--- src/rtl/s3g_pkg.sv ---
// Shared constants, state encoding and the CRC-8 (Maxim/Dallas) step function
// for the S3G multi-channel receiver.
package s3g_pkg;
    localparam logic [7:0] S3G_SYNC    = 8'hD5;
    localparam logic [1:0] ERR_CRC     = 2'd1;
    localparam logic [1:0] ERR_LEN     = 2'd2;
    localparam logic [1:0] ERR_TIMEOUT = 2'd3;

    typedef enum logic [1:0] {ST_IDLE, ST_LEN, ST_DATA, ST_CRC} s3g_state_t;

    // Reflected polynomial 0x8C, LSB of the data byte shifted in first.
    function automatic logic [7:0] crc8(input logic [7:0] data, input logic [7:0] crc);
        logic [7:0] c;
        c = crc;
        for (int i = 0; i < 8; i++) begin
            if (c[0] ^ data[i]) c = (c >> 1) ^ 8'h8C;
            else                c = c >> 1;
        end
        return c;
    endfunction
endpackage

--- src/rtl/s3g_rr_arbiter.sv ---
// Combinational round-robin pick: first requester at or above ptr, wrapping.
module s3g_rr_arbiter #(
    parameter int N  = 2,
    parameter int PW = (N > 1) ? $clog2(N) : 1
) (
    input  logic [N-1:0]  req,
    input  logic [PW-1:0] ptr,
    output logic          gnt_valid,
    output logic [PW-1:0] gnt_idx
);
    // Scan from the far end so the nearest requester is the last one assigned.
    always_comb begin
        gnt_valid = 1'b0;
        gnt_idx   = '0;
        for (int i = N - 1; i >= 0; i--) begin
            if (req[(int'(ptr) + i) % N]) begin
                gnt_valid = 1'b1;
                gnt_idx   = PW'((int'(ptr) + i) % N);
            end
        end
    end
endmodule

--- src/rtl/s3g_rx_mc.sv ---
// Multi-channel S3G packet receiver: locks onto one channel after a sync byte,
// then collects length, payload and CRC-8 into a readable RAM and a shadow bus.
module s3g_rx_mc
    import s3g_pkg::*;
#(
    parameter int NCH     = 2,
    parameter int MAX_LEN = 32,
    parameter int NSHADOW = 16,
    parameter int TIMEOUT = 0
) (
    input  logic                                 clk,
    input  logic                                 rst,
    input  logic [NCH*8-1:0]                     rx_data,
    input  logic [NCH-1:0]                       rx_done,
    output logic                                 packet_done,
    output logic                                 packet_error,
    output logic [1:0]                           error_code,
    output logic [((NCH > 1) ? $clog2(NCH) : 1)-1:0] src_ch,
    output logic [7:0]                           payload_len,
    output logic                                 buffer_valid,
    input  logic [7:0]                           buffer_addr,
    output logic [7:0]                           buffer_data,
    output logic [NSHADOW*8-1:0]                 buf_flat
);
    localparam int CHW = (NCH > 1) ? $clog2(NCH) : 1;
    localparam int AW  = (MAX_LEN > 1) ? $clog2(MAX_LEN) : 1;

    s3g_state_t           r_state, w_nxt;
    logic [CHW-1:0]       r_src, r_rr, w_gnt_idx, w_rr_nxt;
    logic [NCH-1:0]       w_req;
    logic                 w_gnt_valid;
    logic [7:0]           r_cnt, r_wr_addr, r_crc, r_len, r_bdata;
    logic [31:0]          r_to_cnt;
    logic                 r_done, r_err, r_bvalid;
    logic [1:0]           r_err_code, w_code;
    logic [NSHADOW*8-1:0] r_flat;
    logic [7:0]           w_byte;
    logic                 w_stb, w_to, w_done, w_err;
    logic [7:0]           r_mem [MAX_LEN];

    always_comb begin
        w_req = '0;
        for (int c = 0; c < NCH; c++)
            w_req[c] = rx_done[c] && (rx_data[8*c +: 8] == S3G_SYNC);
    end

    s3g_rr_arbiter #(.N(NCH), .PW(CHW)) u_arb (
        .req       (w_req),
        .ptr       (r_rr),
        .gnt_valid (w_gnt_valid),
        .gnt_idx   (w_gnt_idx)
    );

    assign w_rr_nxt = (int'(w_gnt_idx) + 1 >= NCH) ? '0 : w_gnt_idx + CHW'(1);
    assign w_byte   = rx_data[8*r_src +: 8];
    assign w_stb    = rx_done[r_src];
    assign w_to     = (TIMEOUT > 0) && (r_to_cnt == 32'(TIMEOUT - 1));

    always_ff @(posedge clk or negedge rst) begin
        if (!rst) r_state <= ST_IDLE;
        else      r_state <= w_nxt;
    end

    // A strobe always beats the timeout in the same cycle.
    always_comb begin
        w_nxt  = r_state;
        w_done = 1'b0;
        w_err  = 1'b0;
        w_code = '0;
        unique case (r_state)
            ST_IDLE: if (w_gnt_valid) w_nxt = ST_LEN;
            ST_LEN: begin
                if (w_stb) begin
                    if (w_byte > 8'(MAX_LEN)) begin
                        w_err = 1'b1; w_code = ERR_LEN; w_nxt = ST_IDLE;
                    end else if (w_byte == 8'd0) w_nxt = ST_CRC;
                    else                         w_nxt = ST_DATA;
                end else if (w_to) begin
                    w_err = 1'b1; w_code = ERR_TIMEOUT; w_nxt = ST_IDLE;
                end
            end
            ST_DATA: begin
                if (w_stb) begin
                    if (r_cnt == 8'd1) w_nxt = ST_CRC;
                end else if (w_to) begin
                    w_err = 1'b1; w_code = ERR_TIMEOUT; w_nxt = ST_IDLE;
                end
            end
            ST_CRC: begin
                if (w_stb) begin
                    w_nxt = ST_IDLE;
                    if (w_byte == r_crc) w_done = 1'b1;
                    else begin w_err = 1'b1; w_code = ERR_CRC; end
                end else if (w_to) begin
                    w_err = 1'b1; w_code = ERR_TIMEOUT; w_nxt = ST_IDLE;
                end
            end
            default: w_nxt = ST_IDLE;
        endcase
    end

    always_ff @(posedge clk or negedge rst) begin
        if (!rst) begin
            r_src      <= '0;
            r_rr       <= '0;
            r_cnt      <= '0;
            r_wr_addr  <= '0;
            r_crc      <= '0;
            r_len      <= '0;
            r_bdata    <= '0;
            r_to_cnt   <= '0;
            r_done     <= 1'b0;
            r_err      <= 1'b0;
            r_bvalid   <= 1'b0;
            r_err_code <= '0;
            r_flat     <= '0;
        end else begin
            r_done   <= w_done;
            r_err    <= w_err;
            if (w_err) r_err_code <= w_code;
            r_to_cnt <= (r_state == ST_IDLE || w_stb) ? 32'd0 : r_to_cnt + 32'd1;
            r_bdata  <= (buffer_addr < 8'(MAX_LEN)) ? r_mem[buffer_addr[AW-1:0]] : 8'd0;
            unique case (r_state)
                ST_IDLE: if (w_gnt_valid) begin
                    r_src <= w_gnt_idx;
                    r_rr  <= w_rr_nxt;
                end
                ST_LEN: if (w_stb) begin
                    r_len     <= w_byte;
                    r_bvalid  <= 1'b0;
                    r_flat    <= '0;
                    r_crc     <= '0;
                    r_wr_addr <= '0;
                    r_cnt     <= w_byte;
                end
                ST_DATA: if (w_stb) begin
                    r_crc     <= crc8(w_byte, r_crc);
                    r_wr_addr <= r_wr_addr + 8'd1;
                    r_cnt     <= r_cnt - 8'd1;
                    for (int i = 0; i < NSHADOW; i++)
                        if (r_wr_addr == 8'(i)) r_flat[8*i +: 8] <= w_byte;
                end
                ST_CRC: if (w_done) r_bvalid <= 1'b1;
                default: ;
            endcase
        end
    end

    // Payload RAM is not reset so it can map onto plain memory.
    always_ff @(posedge clk) begin
        if (r_state == ST_DATA && w_stb) r_mem[r_wr_addr[AW-1:0]] <= w_byte;
    end

    assign packet_done  = r_done;
    assign packet_error = r_err;
    assign error_code   = r_err_code;
    assign src_ch       = r_src;
    assign payload_len  = r_len;
    assign buffer_valid = r_bvalid;
    assign buffer_data  = r_bdata;
    assign buf_flat     = r_flat;
endmodule

--- config.mk ---
export PLATFORM = ihp-sg13g2
export DESIGN_NAME = s3g_rx_mc
export DESIGN_NICKNAME = d
export VERILOG_FILES = /design/src/rtl/s3g_pkg.sv /design/src/rtl/s3g_rr_arbiter.sv /design/src/rtl/s3g_rx_mc.sv
export SDC_FILE = /design/constraint.sdc
export NUM_CORES = 1
export LEC_CHECK = 0
export ABC_AREA = 0
export BUFFER_PORTS_ARGS = -buffer_cell sg13g2_buf_2
export CAP_MARGIN = 30
export CORE_UTILIZATION = 59
export CTS_CLUSTER_SIZE = 6
export DETAILED_ROUTE_END_ITERATION = 12
export GPL_TIMING_DRIVEN = 0
export PLACE_DENSITY = 0.91
export RECOVER_POWER = 50
export SETUP_SLACK_MARGIN = 0.02
export SLEW_MARGIN = 25
export SYNTH_ARGS = -nofsm -noshare
export SYNTH_HDL_FRONTEND = slang
export SYNTH_HIERARCHICAL = 1
export SYNTH_SLANG_ARGS = --single-unit
--- constraint.sdc ---
create_clock -name clk -period 1.89 [get_ports clk]
set_clock_uncertainty 0.15 [all_clocks]
set_input_delay 0.189 -clock clk [delete_from_list [all_inputs] [get_ports clk]]
set_output_delay 0.189 -clock clk [all_outputs]
set_load 0.1 [all_outputs]
==> run_results.csv, run 1 <==
group,metric,value,unit
finish,fillers,1999,
cts,cts_sinks,433,
worst_setup_path,reg2reg_from,"r_state[1]",
power_and_ir_drop,power_density,895.2,nW/um^2
worst_setup_path,reg2reg_slack,-0.08,ns
drt,via_per_inst,8.128,
min_path,min_path_cells,4,
finish,diodes,0,
placed_design,place_ws,-0.7829,ns
cts,cts-root-buf,"buf_8",
cts,clkSlewWorstSetupHoldPaths,0.02,ns
timing,fmax,507.0,MHz
power_and_ir_drop,p_int,27.70,mW
drt,post_drt_wl_per_cell,52.43,microns
global_route,grt.overflow.total,0,
timing,fanout_violations,1,
worst_setup_path,crit_slowest_cell,"dfrbpq_1",
timing,final.min_clock_period,1.972,ns
drt,dr.pass1.iters,5,
die,rows,65,
finish,area_growth_syn_to_layout,27.43,%
yosys,synth-seq-cells,433,
global_route,antenna_found_initial,0,
min_path,hold_path.class,"input port to flip-flop",
finish,final_area,46410,sq um
worst_setup_path,path_delay_family,"buffers and inverters",
finish,multiInputGateArea,13190,sq um
yosys,syn_area,36420,sq um
drt,wl_metal4,25480,microns
yosys,synth.distinct_cells,36,
power_and_ir_drop,peakVddDrop,18.71,mV
drt,drt_iter0_drc,3078,
die,dieArea,80350,sq um
timing,worst_pin_slew,0.5267,ns
placed_design,gp_congestion,0.5426,
finish,drive_gt1_share,16.43,%
die,n_tap_cell,0,
worst_setup_path,path_buf_inv,7,
drt,route.antenna.remaining_nets,0,
min_path,hp-start,"buffer_addr[5]",
power_and_ir_drop,p_sw_share,33.32,%
timing,fin_setup_tns,-1.878,ns
worst_setup_path,crit_chain,"buf_8, nor2b_1, buf_2, nand2_2, buf_4, nor2_2, buf_2, nand2_1, buf_2, buf_2, buf_2, nand2_1, o21ai_1",
outcome,violations,"max-fanout violations, negative setup slack",
power_and_ir_drop,p_leak,1392,nW
worst_setup_path,cp-end-kind,"flip-flop",
placed_design,portBuffers,172,
worst_setup_path,crit_top_cell,"buf_2",
yosys,ys_seq_area_share,58.24,%
die,io-pin-count,178,
worst_setup_path,crit_path_max_incr_delay,0.21,ns
placed_design,dpl-instance-area,40830,sq um
yosys,yosys_warnings,4,
timing,worst_slack,-0.08244,ns
worst_setup_path,ff2ff_path_depth,13,
power_and_ir_drop,p_switching,13.85,mW
timing,holdWs,0.04639,ns
cts,clk_latency,0.42,ns
finish,fin_util,76.12,%
timing,setup_violations,61,
yosys,syn_avg_cell_area,21.10,sq um
placed_design,place_hpwl,65210,microns
drt,wirelength_metal2,52910,microns
drt,metal3WireLength,46810,microns
flow_run,cap_violations,0,
power_and_ir_drop,power_frac_seq,46.1,%
min_path,worstHoldEndpoint,"buffer_data[2]",
global_route,grt_pass1_vias,17880,
drt,num_vias,19700,
die,start_util,59.74,%
global_route,grt_max_degree,17,
drt,wirelength,127000,microns
timing,rsz0062_at_grt,"yes",
worst_setup_path,crit_path_max_fanout,8,
worst_setup_path,worstPathArrival,2.08,ns
drt,remaining_drc_errors,0,
placed_design,dp.cells,2290,
cts,htreeDepth,4,
worst_setup_path,cp-start-kind,"flip-flop",
global_route,grt_first_pass_wirelength,164100,microns
worst_setup_path,r2r_end,"r_mem[5][6]",
yosys,synth_cells,1726,
finish,final_net_count,2440,
yosys,yosys-top-cells-area,"dfrbpq_1 58%, mux4_1 7.8%, mux2_1 7.7%, o21ai_1 5.2%, nand2_1 4.0%",
power_and_ir_drop,power.share.clock,26.5,%
cts,numCtsBuffers,90,
worst_setup_path,path_class,"flip-flop to flip-flop",
global_route,grt_usage,18.62,%
cts,cts_tree,"done",
timing,hold_violations,0,
yosys,yosysTopAreaCellShare,58.24,%
die,die_w,283.5,microns
cts,clockBufferDepth,3,
yosys,yosys.area.top_type,"dfrbpq_1",
worst_setup_path,cp.required,2.00,ns
die,core-area,60970,sq um
die,die_y,283.5,microns
power_and_ir_drop,pwr-share-comb,27.4,%
finish,post_layout_nonfiller_instances,2423,
timing,slew_viol_final,0,
finish,seqCellArea,21210,sq um
timing,slew-limit-headroom,78.99,%
outcome,status,"finished with violations",
power_and_ir_drop,p_total,41.55,mW
timing,finalCritPeriodShare,104.4,%
-- worst register-to-register path, stage delays in order (launching register included) --
cell      delay [ns]
dfrbpq_1        0.21
buf_8           0.10
nor2b_1         0.10
buf_2           0.09
nand2_2         0.10
buf_4           0.13
nor2_2          0.12
buf_2           0.12
nand2_1         0.06
buf_2           0.16
buf_2           0.12
buf_2           0.14
nand2_1         0.10
o21ai_1         0.11
-- layer usage --
metal	share of wire, %	up-vias	GRT usage [%]
Metal4	20	236	6.986
Metal3	37	2520	25.17
Metal2	42	9423	45.08
Metal1	-	7516	-
Metal5	1.4	-	0.07279
-- kinds of logic (layout without fill, tap and decap cells) --
logic type,after synthesis,after routing,share of synthesized area [%]
AND/OR/NAND/NOR,456,456,9.844
flip-flops,433,433,58.24
AO/OA/AOI/OAI,364,364,9.195
multiplexers,230,230,15.57
buffers and inverters,219,661,6.212
XOR/XNOR,23,23,0.9166
other,1,256,0.01993
-- repair_timing --
action,4_1_cts,5_1_grt
pin swaps,11,18
hold endpoints to repair,8,0
hold buffers,9,0
setup buffers,8,16
setup endpoints to repair,337,321
resized for setup,124,106
-- power by group through the flow --
stage,Clock (mW),Sequential (mW),Combinational [mW]
after floorplan,0,22.7,3.52
after global placement,0,18.5,9.89
after detailed placement,0,18.6,10.3
after CTS,10.7,18.8,10.8
after global routing,11.2,19.2,11.7
final,11.0,19.2,11.4
-- synthesized netlist by cell type, drive strengths merged --
cell type  number
mux2          155
xnor2          20
and3            2
a21o            7
nor2b          17
o21ai         208
dfrbpq        433
mux4           75
or4             2
a221oi          1
nor3           29
a22oi           9
inv            12
nor2          152
nand2         200
xor2            3
nand2b         13
tiehi           1
and2           12
and4            2
buf           207
nand3b          3
a21oi         139
nor4            6
nand4           4
nand3          11
or2             3
-- placed cells by master, fill, tap and decap left out, drive strengths merged --
master	netlist	layout
a21o	7	7
a21oi	139	139
a221oi	1	1
a22oi	9	9
and2	12	12
and3	2	2
and4	2	2
buf	207	638
dfrbpq	433	433
dlygate4sd3	0	9
inv	12	14
mux2	155	155
mux4	75	75
nand2	200	200
nand2b	13	13
nand3	11	11
nand3b	3	3
nand4	4	4
nor2	152	152
nor2b	17	17
nor3	29	29
nor4	6	6
o21ai	208	208
or2	3	3
or4	2	2
tiehi	1	256
xnor2	20	20
xor2	3	3
-- worst max-delay path by stage --
stage | start | end | slack, ns | cells past startpoint
global placement | rst | r_crc[5] | -0.73 | 1
global route | r_wr_addr[2] | r_mem[5][6] | -0.13 | 10
detailed placement | buffer_addr[2] | buffer_data[4] | -0.78 | 9
floorplan | src_ch | r_crc[6] | 0.21 | 8
finish | r_state[1] | r_mem[5][6] | -0.08 | 13
CTS | src_ch | r_mem[19][5] | 0.004 | 14
-- sequential cells by signal, summed over array words and instances (netlist names), 2 cells and up --
signal	flops
buf_flat	128
buffer_data	8
error_code	2
payload_len	8
r_cnt	8
r_crc	8
r_mem	256
r_state	2
r_wr_addr	8
-- final cells by class --
| cell class | count | share of cell area (%) |
|---|---|---|
| buffer | 204 | 5.543 |
| inverter | 12 | 0.1446 |
| sequential | 433 | 45.71 |
| timing repair buffer | 342 | 6.649 |
| tie | 256 | 4.003 |
| clock buffer | 101 | 9.495 |
| clock inverter | 2 | 0.03518 |
| multi-input combinational | 1073 | 28.42 |
(Power assumes the default switching activity.)
==> inputs of run 2 (changes only) <==
==> constraint.sdc (replaced) <==
create_clock -name clk -period 1.89 [get_ports clk]
set_clock_uncertainty 0.15 [all_clocks]
set_input_delay 0.0945 -clock clk [delete_from_list [all_inputs] [get_ports clk]]
set_output_delay 0.0945 -clock clk [all_outputs]
set_load 0.1 [all_outputs]
==> run_results.csv, run 2 (synthesis gave the netlist of run 1 again) <==
group,metric,value,unit
worst_setup_path,crit_path_max_fanout,8,
placed_design,place_hpwl,65210,microns
flow_run,cap_violations,0,
power_and_ir_drop,power.share.clock,26.6,%
global_route,metal3_usage,24.97,%
placed_design,gp_congestion,0.5426,
outcome,violations,"max-fanout violations, negative setup slack",
finish,post_layout_nonfiller_instances,2439,
worst_setup_path,path_buf_inv,6,
worst_setup_path,reg2reg_slack,-0.15,ns
die,n_tap_cell,0,
timing,finalCritPeriodShare,107.7,%
finish,layout_commonest_cell,"dfrbpq_1",
global_route,grt-busiest-layer,"Metal2",
power_and_ir_drop,p_int,27.70,mW
timing,fmax,491.3,MHz
drt,route.antenna.remaining_nets,0,
global_route,grt.overflow.total,0,
drt,post_drt_wl_per_cell,53.12,microns
finish,largest_reg_flops,256,
cts,cts_tree,"done",
cts,cts-root-buf,"buf_8",
power_and_ir_drop,p_switching,13.91,mW
cts,numCtsBuffers,90,
drt,num_vias,19710,
worst_setup_path,r2r_end,"r_mem[22][0]",
global_route,antenna_found_initial,0,
die,io-pin-count,178,
global_route,grt_util_metal4,6.590,%
drt,wirelength,129600,microns
cts,htreeDepth,4,
power_and_ir_drop,power_density,892.0,nW/um^2
placed_design,dp.cells,2290,
worst_setup_path,cp-end-kind,"flip-flop",
cts,clk_latency,0.41,ns
power_and_ir_drop,pwr-share-comb,27.4,%
worst_setup_path,crit_path_max_incr_delay,0.23,ns
min_path,worstHoldEndpoint,"r_mem[11][0]",
drt,metal3WireLength,47130,microns
outcome,status,"finished with violations",
timing,slew_viol_final,0,
global_route,grt_usage,18.59,%
finish,diodes,0,
worst_setup_path,path_delay_family,"buffers and inverters",
worst_setup_path,cp-start-kind,"flip-flop",
min_path,hp-start,"rx_data[0]",
die,dieArea,80350,sq um
drt,remaining_drc_errors,0,
timing,worst_slack,-0.1456,ns
drt,wirelength_metal2,53280,microns
finish,area_growth_syn_to_layout,28.09,%
timing,final.min_clock_period,2.036,ns
power_and_ir_drop,p_leak,1383,nW
finish,final_net_count,2456,
worst_setup_path,worstPathArrival,2.14,ns
power_and_ir_drop,power_frac_seq,46.1,%
drt,via_per_inst,8.083,
min_path,hold_path.class,"input port to flip-flop",
global_route,grt_pass1_vias,18020,
power_and_ir_drop,p_sw_share,33.43,%
cts,cts_sinks,433,
worst_setup_path,crit_top_cell,"buf_4",
die,rows,65,
global_route,grt_first_pass_wirelength,165000,microns
placed_design,portBuffers,172,
die,core-area,60970,sq um
finish,fillers,1962,
finish,drive_gt1_share,16.36,%
die,die_w,283.5,microns
timing,hold_violations,0,
timing,fanout_violations,1,
die,start_util,59.74,%
worst_setup_path,ff2ff_path_depth,9,
cts,clockBufferDepth,3,
global_route,grt_use_metal2,45.53,%
worst_setup_path,crit_chain,"buf_4, buf_2, nand2b_1, buf_1, nor3_2, buf_4, buf_4, buf_2, a21oi_1",
global_route,grt_max_degree,17,
worst_setup_path,crit_slowest_cell,"nand2b_1",
power_and_ir_drop,peakVddDrop,27.45,mV
drt,dr.pass1.iters,6,
finish,final_cell_mix,"431 x dfrbpq_1, 294 x buf_1, 256 x tiehi",
worst_setup_path,path_class,"flip-flop to flip-flop",
timing,worst_pin_slew,0.5738,ns
drt,wl_metal4,27150,microns
timing,slew-limit-headroom,77.12,%
worst_setup_path,reg2reg_from,"r_wr_addr[1]",
drt,drt_iter0_drc,2948,
timing,fin_setup_tns,-2.476,ns
die,die_y,283.5,microns
cts,clkSlewWorstSetupHoldPaths,0.03,ns
worst_setup_path,cp.required,2.00,ns
timing,setup_violations,57,
min_path,min_path_cells,5,
==> run 2: stage by stage <==
step	instance area, sq um	utilization (%)	hold WS (ns)	setup slack (ns)	power [mW]
detailed placement	40830	66.96	0.1265	-0.6884	28.97
global route	46650	76.52	0.02314	-0.1324	42.17
floorplan	38270	-	0.04151	0.2102	26.20
finish	46650	76.52	0.02392	-0.1456	41.62
CTS	46310	75.96	0.0005370	0.01002	40.23
global placement	39840	65.33	0.1203	-0.6371	28.39
==> run 2: what timing repair did <==
item                                    CTS  global route
pin swaps                                11            17
endpoints found under the hold margin    38             1
resized for setup                       124           102
endpoints found under the setup margin  337           320
setup buffers                             7            14
hold buffers                             26             1
==> run 2: how the worst max path moves through the flow <==
stage	from	end	slack, ns	cells after the start
2_1_floorplan	src_ch	r_crc[6]	0.21	8
6_report	r_wr_addr[1]	r_mem[22][0]	-0.15	9
3_3_place_gp	rst	r_crc[5]	-0.64	1
4_1_cts	src_ch	r_mem[19][5]	0.01	14
5_1_grt	src_ch	r_mem[0][3]	-0.13	12
3_5_place_dp	buffer_addr[2]	buffer_data[4]	-0.69	9
==> run 2: area by class of cell <==
| cell class | count | area [sq um] | area share [%] |
|---|---|---|---|
| buffer | 206 | 2587 | 5.546 |
| clock buffer | 101 | 4407 | 9.447 |
| clock inverter | 2 | 16.33 | 0.03500 |
| inverter | 12 | 67.13 | 0.1439 |
| multi-input combinational | 1073 | 13170 | 28.23 |
| sequential | 433 | 21220 | 45.48 |
| tie | 256 | 1858 | 3.982 |
| timing repair buffer | 356 | 3329 | 7.136 |
==> run 2: metal layers <==
metal,vias up,share of wire [%]
Metal5,-,1.5
Metal3,2501,36
Metal2,9426,41
Metal4,233,21
Metal1,7554,-
==> run 2: worst min-delay path: stages <==
cell and delay, ns:
buf_2 0.07, nor2b_1 0.07, a21oi_1 0.05, buf_4 0.15, o21ai_1 0.09
==> run 2: power groups by stage <==
stage               clock, mW  sequential [mW]  combinational, mW
global placement            0             18.5               9.89
finish                   11.1             19.2               11.4
detailed placement          0             18.6               10.3
floorplan                   0             22.7               3.52
CTS                      10.7             18.8               10.8
global route             11.2             19.3               11.7
==> inputs of run 3 (changes only) <==
--- a/config.mk
+++ b/config.mk
@@ -8,11 +8,11 @@
 export ABC_AREA = 0
 export BUFFER_PORTS_ARGS = -buffer_cell sg13g2_buf_2
 export CAP_MARGIN = 30
-export CORE_UTILIZATION = 59
+export CORE_UTILIZATION = 33
 export CTS_CLUSTER_SIZE = 6
 export DETAILED_ROUTE_END_ITERATION = 12
 export GPL_TIMING_DRIVEN = 0
-export PLACE_DENSITY = 0.91
+export PLACE_DENSITY = 0.59
 export RECOVER_POWER = 50
 export SETUP_SLACK_MARGIN = 0.02
 export SLEW_MARGIN = 25
==> run_results.csv, run 3 (synthesis gave the netlist of run 1 again) <==
group,metric,value,unit
outcome,status,"finished with violations",
outcome,violations,"max-fanout violations",
placed_design,place_hpwl,69290,microns
cts,cts_tree,"done",
finish,post_layout_nonfiller_instances,2433,
die,die_w,367.2,microns
finish,final_cell_mix,"432 x dfrbpq_1, 310 x buf_1, 256 x tiehi",
worst_setup_path,crit_path_max_fanout,4,
timing,setup_violations,0,
worst_setup_path,cp.required,1.95,ns
cts,numCtsBuffers,90,
global_route,grt_first_pass_wirelength,129900,microns
power_and_ir_drop,power_density,853.4,nW/um^2
finish,layout_commonest_cell,"dfrbpq_1",
timing,rsz0062_at_grt,"yes",
worst_setup_path,cp-end-kind,"flip-flop",
drt,route.antenna.remaining_nets,0,
power_and_ir_drop,peakVddDrop,13.16,mV
die,dieArea,134900,sq um
placed_design,portBuffers,172,
timing,slew_viol_final,0,
worst_setup_path,cp-start-kind,"input port",
drt,dr.pass1.iters,4,
drt,post_drt_wl_per_cell,37.07,microns
die,io-pin-count,178,
timing,final.min_clock_period,1.819,ns
global_route,grt_pass1_vias,15730,
drt,via_per_inst,6.139,
drt,drt_iter0_drc,831,
power_and_ir_drop,p_total,39.42,mW
finish,largest_reg_flops,256,
timing,slew-limit-headroom,80.72,%
timing,fmax,549.8,MHz
placed_design,dp.cells,2292,
drt,num_vias,14940,
power_and_ir_drop,p_leak,4287,nW
drt,wirelength,90190,microns
die,rows,87,
global_route,antenna_found_initial,0,
cts,cts-root-buf,"buf_16",
cts,clkSlewWorstSetupHoldPaths,0.02,ns
worst_setup_path,worstPathArrival,1.88,ns
cts,cts_sinks,433,
placed_design,gp_congestion,0.5054,
timing,worst_pin_slew,0.4834,ns
finish,drive_gt1_share,15.13,%
worst_setup_path,path_class,"input port to flip-flop",
cts,clk_latency,0.33,ns
finish,fin_util,42.35,%
die,n_tap_cell,0,
global_route,grt_usage,8.538,%
min_path,hold_path.class,"input port to flip-flop",
finish,area_growth_syn_to_layout,26.82,%
timing,finalCritPeriodShare,96.24,%
die,core-area,109100,sq um
timing,worst_slack,0.07115,ns
cts,clockBufferDepth,3,
global_route,grt.overflow.total,0,
drt,remaining_drc_errors,0,
die,start_util,33.39,%
global_route,grt_max_degree,17,
finish,final_net_count,2451,
timing,fanout_violations,1,
finish,diodes,0,
cts,htreeDepth,4,
timing,fin_setup_tns,0,ns
flow_run,cap_violations,0,
placed_design,place_ws,-0.7585,ns
die,die_y,367.2,microns
timing,hold_violations,0,
## run 3: changes by cell type in the layout (fill, tap and decap cells not counted), sizes merged
cell / before / now
dlygate4sd3: 26 / 15
buf: 637 / 642
## run 3: power by group
group / total [mW] / internal [mW] / switching, mW
combinational: 10.2 / 2.92 / 7.26
sequential: 18.6 / 17.3 / 1.25
clock: 10.7 / 7.46 / 3.22
total: 39.4 / 27.7 / 11.7
## run 3: worst paths after layout
kind	startpoint	to	slack [ns]	depth (start not counted)
setup / recovery	rx_data[15]	src_ch	0.07	8
setup reg to reg	src_ch	buf_flat[108]	0.09	13
hold reg to reg	buffer_valid	buffer_valid	0.13	2
min in group asynchronous	rst	r_wr_addr[5]	0.39	3
max in group asynchronous	rst	buf_flat[2]	0.28	7
hold / removal	rx_data[11]	r_mem[14][3]	0.04	4
## run 3: area by class of cell
cell class | count | area [sq um]
clock buffer | 100 | 4422
multi-input combinational | 1073 | 13070
clock inverter | 2 | 16.33
sequential | 433 | 21210
fill | 6352 | 62890
tie | 256 | 1858
timing repair buffer | 350 | 3075
inverter | 12 | 67.13
buffer | 207 | 2464
## run 3: routing by layer
metal   wire length, microns  share of wire [%]  vias up  global-route usage, %
Metal1                     -                  -     7526                      -
Metal2                 46640                 52     7143                  20.13
Metal3                 41560                 46      262                  14.35
Metal4                  1947                2.2        5                 0.1924
Metal5                    40              0.044        -                      0
## run 3: what timing repair did
action / 4_1_cts / 5_1_grt
endpoints found under the setup margin: 315 / 296
hold endpoints to repair: 16 / 2
setup buffers: 9 / 15
hold buffers: 14 / 1
resized for setup: 91 / 80
pin swaps: 12 / 7
## run 3: worst max-delay path: stages
cell,delay [ns]
dlygate4sd3_1,0.36
buf_1,0.11
nand4_1,0.16
nor4_1,0.19
dlygate4sd3_1,0.43
and2_1,0.09
dlygate4sd3_1,0.37
mux2_1,0.09
## run 3: metrics by stage
stage                     hold WS [ns]  area, sq um
after global placement          0.1211        39840
after floorplan                0.04151        38270
final                          0.04059        46190
after global routing           0.01373        46190
after CTS                    0.0002802        46000
after detailed placement        0.1245        40840
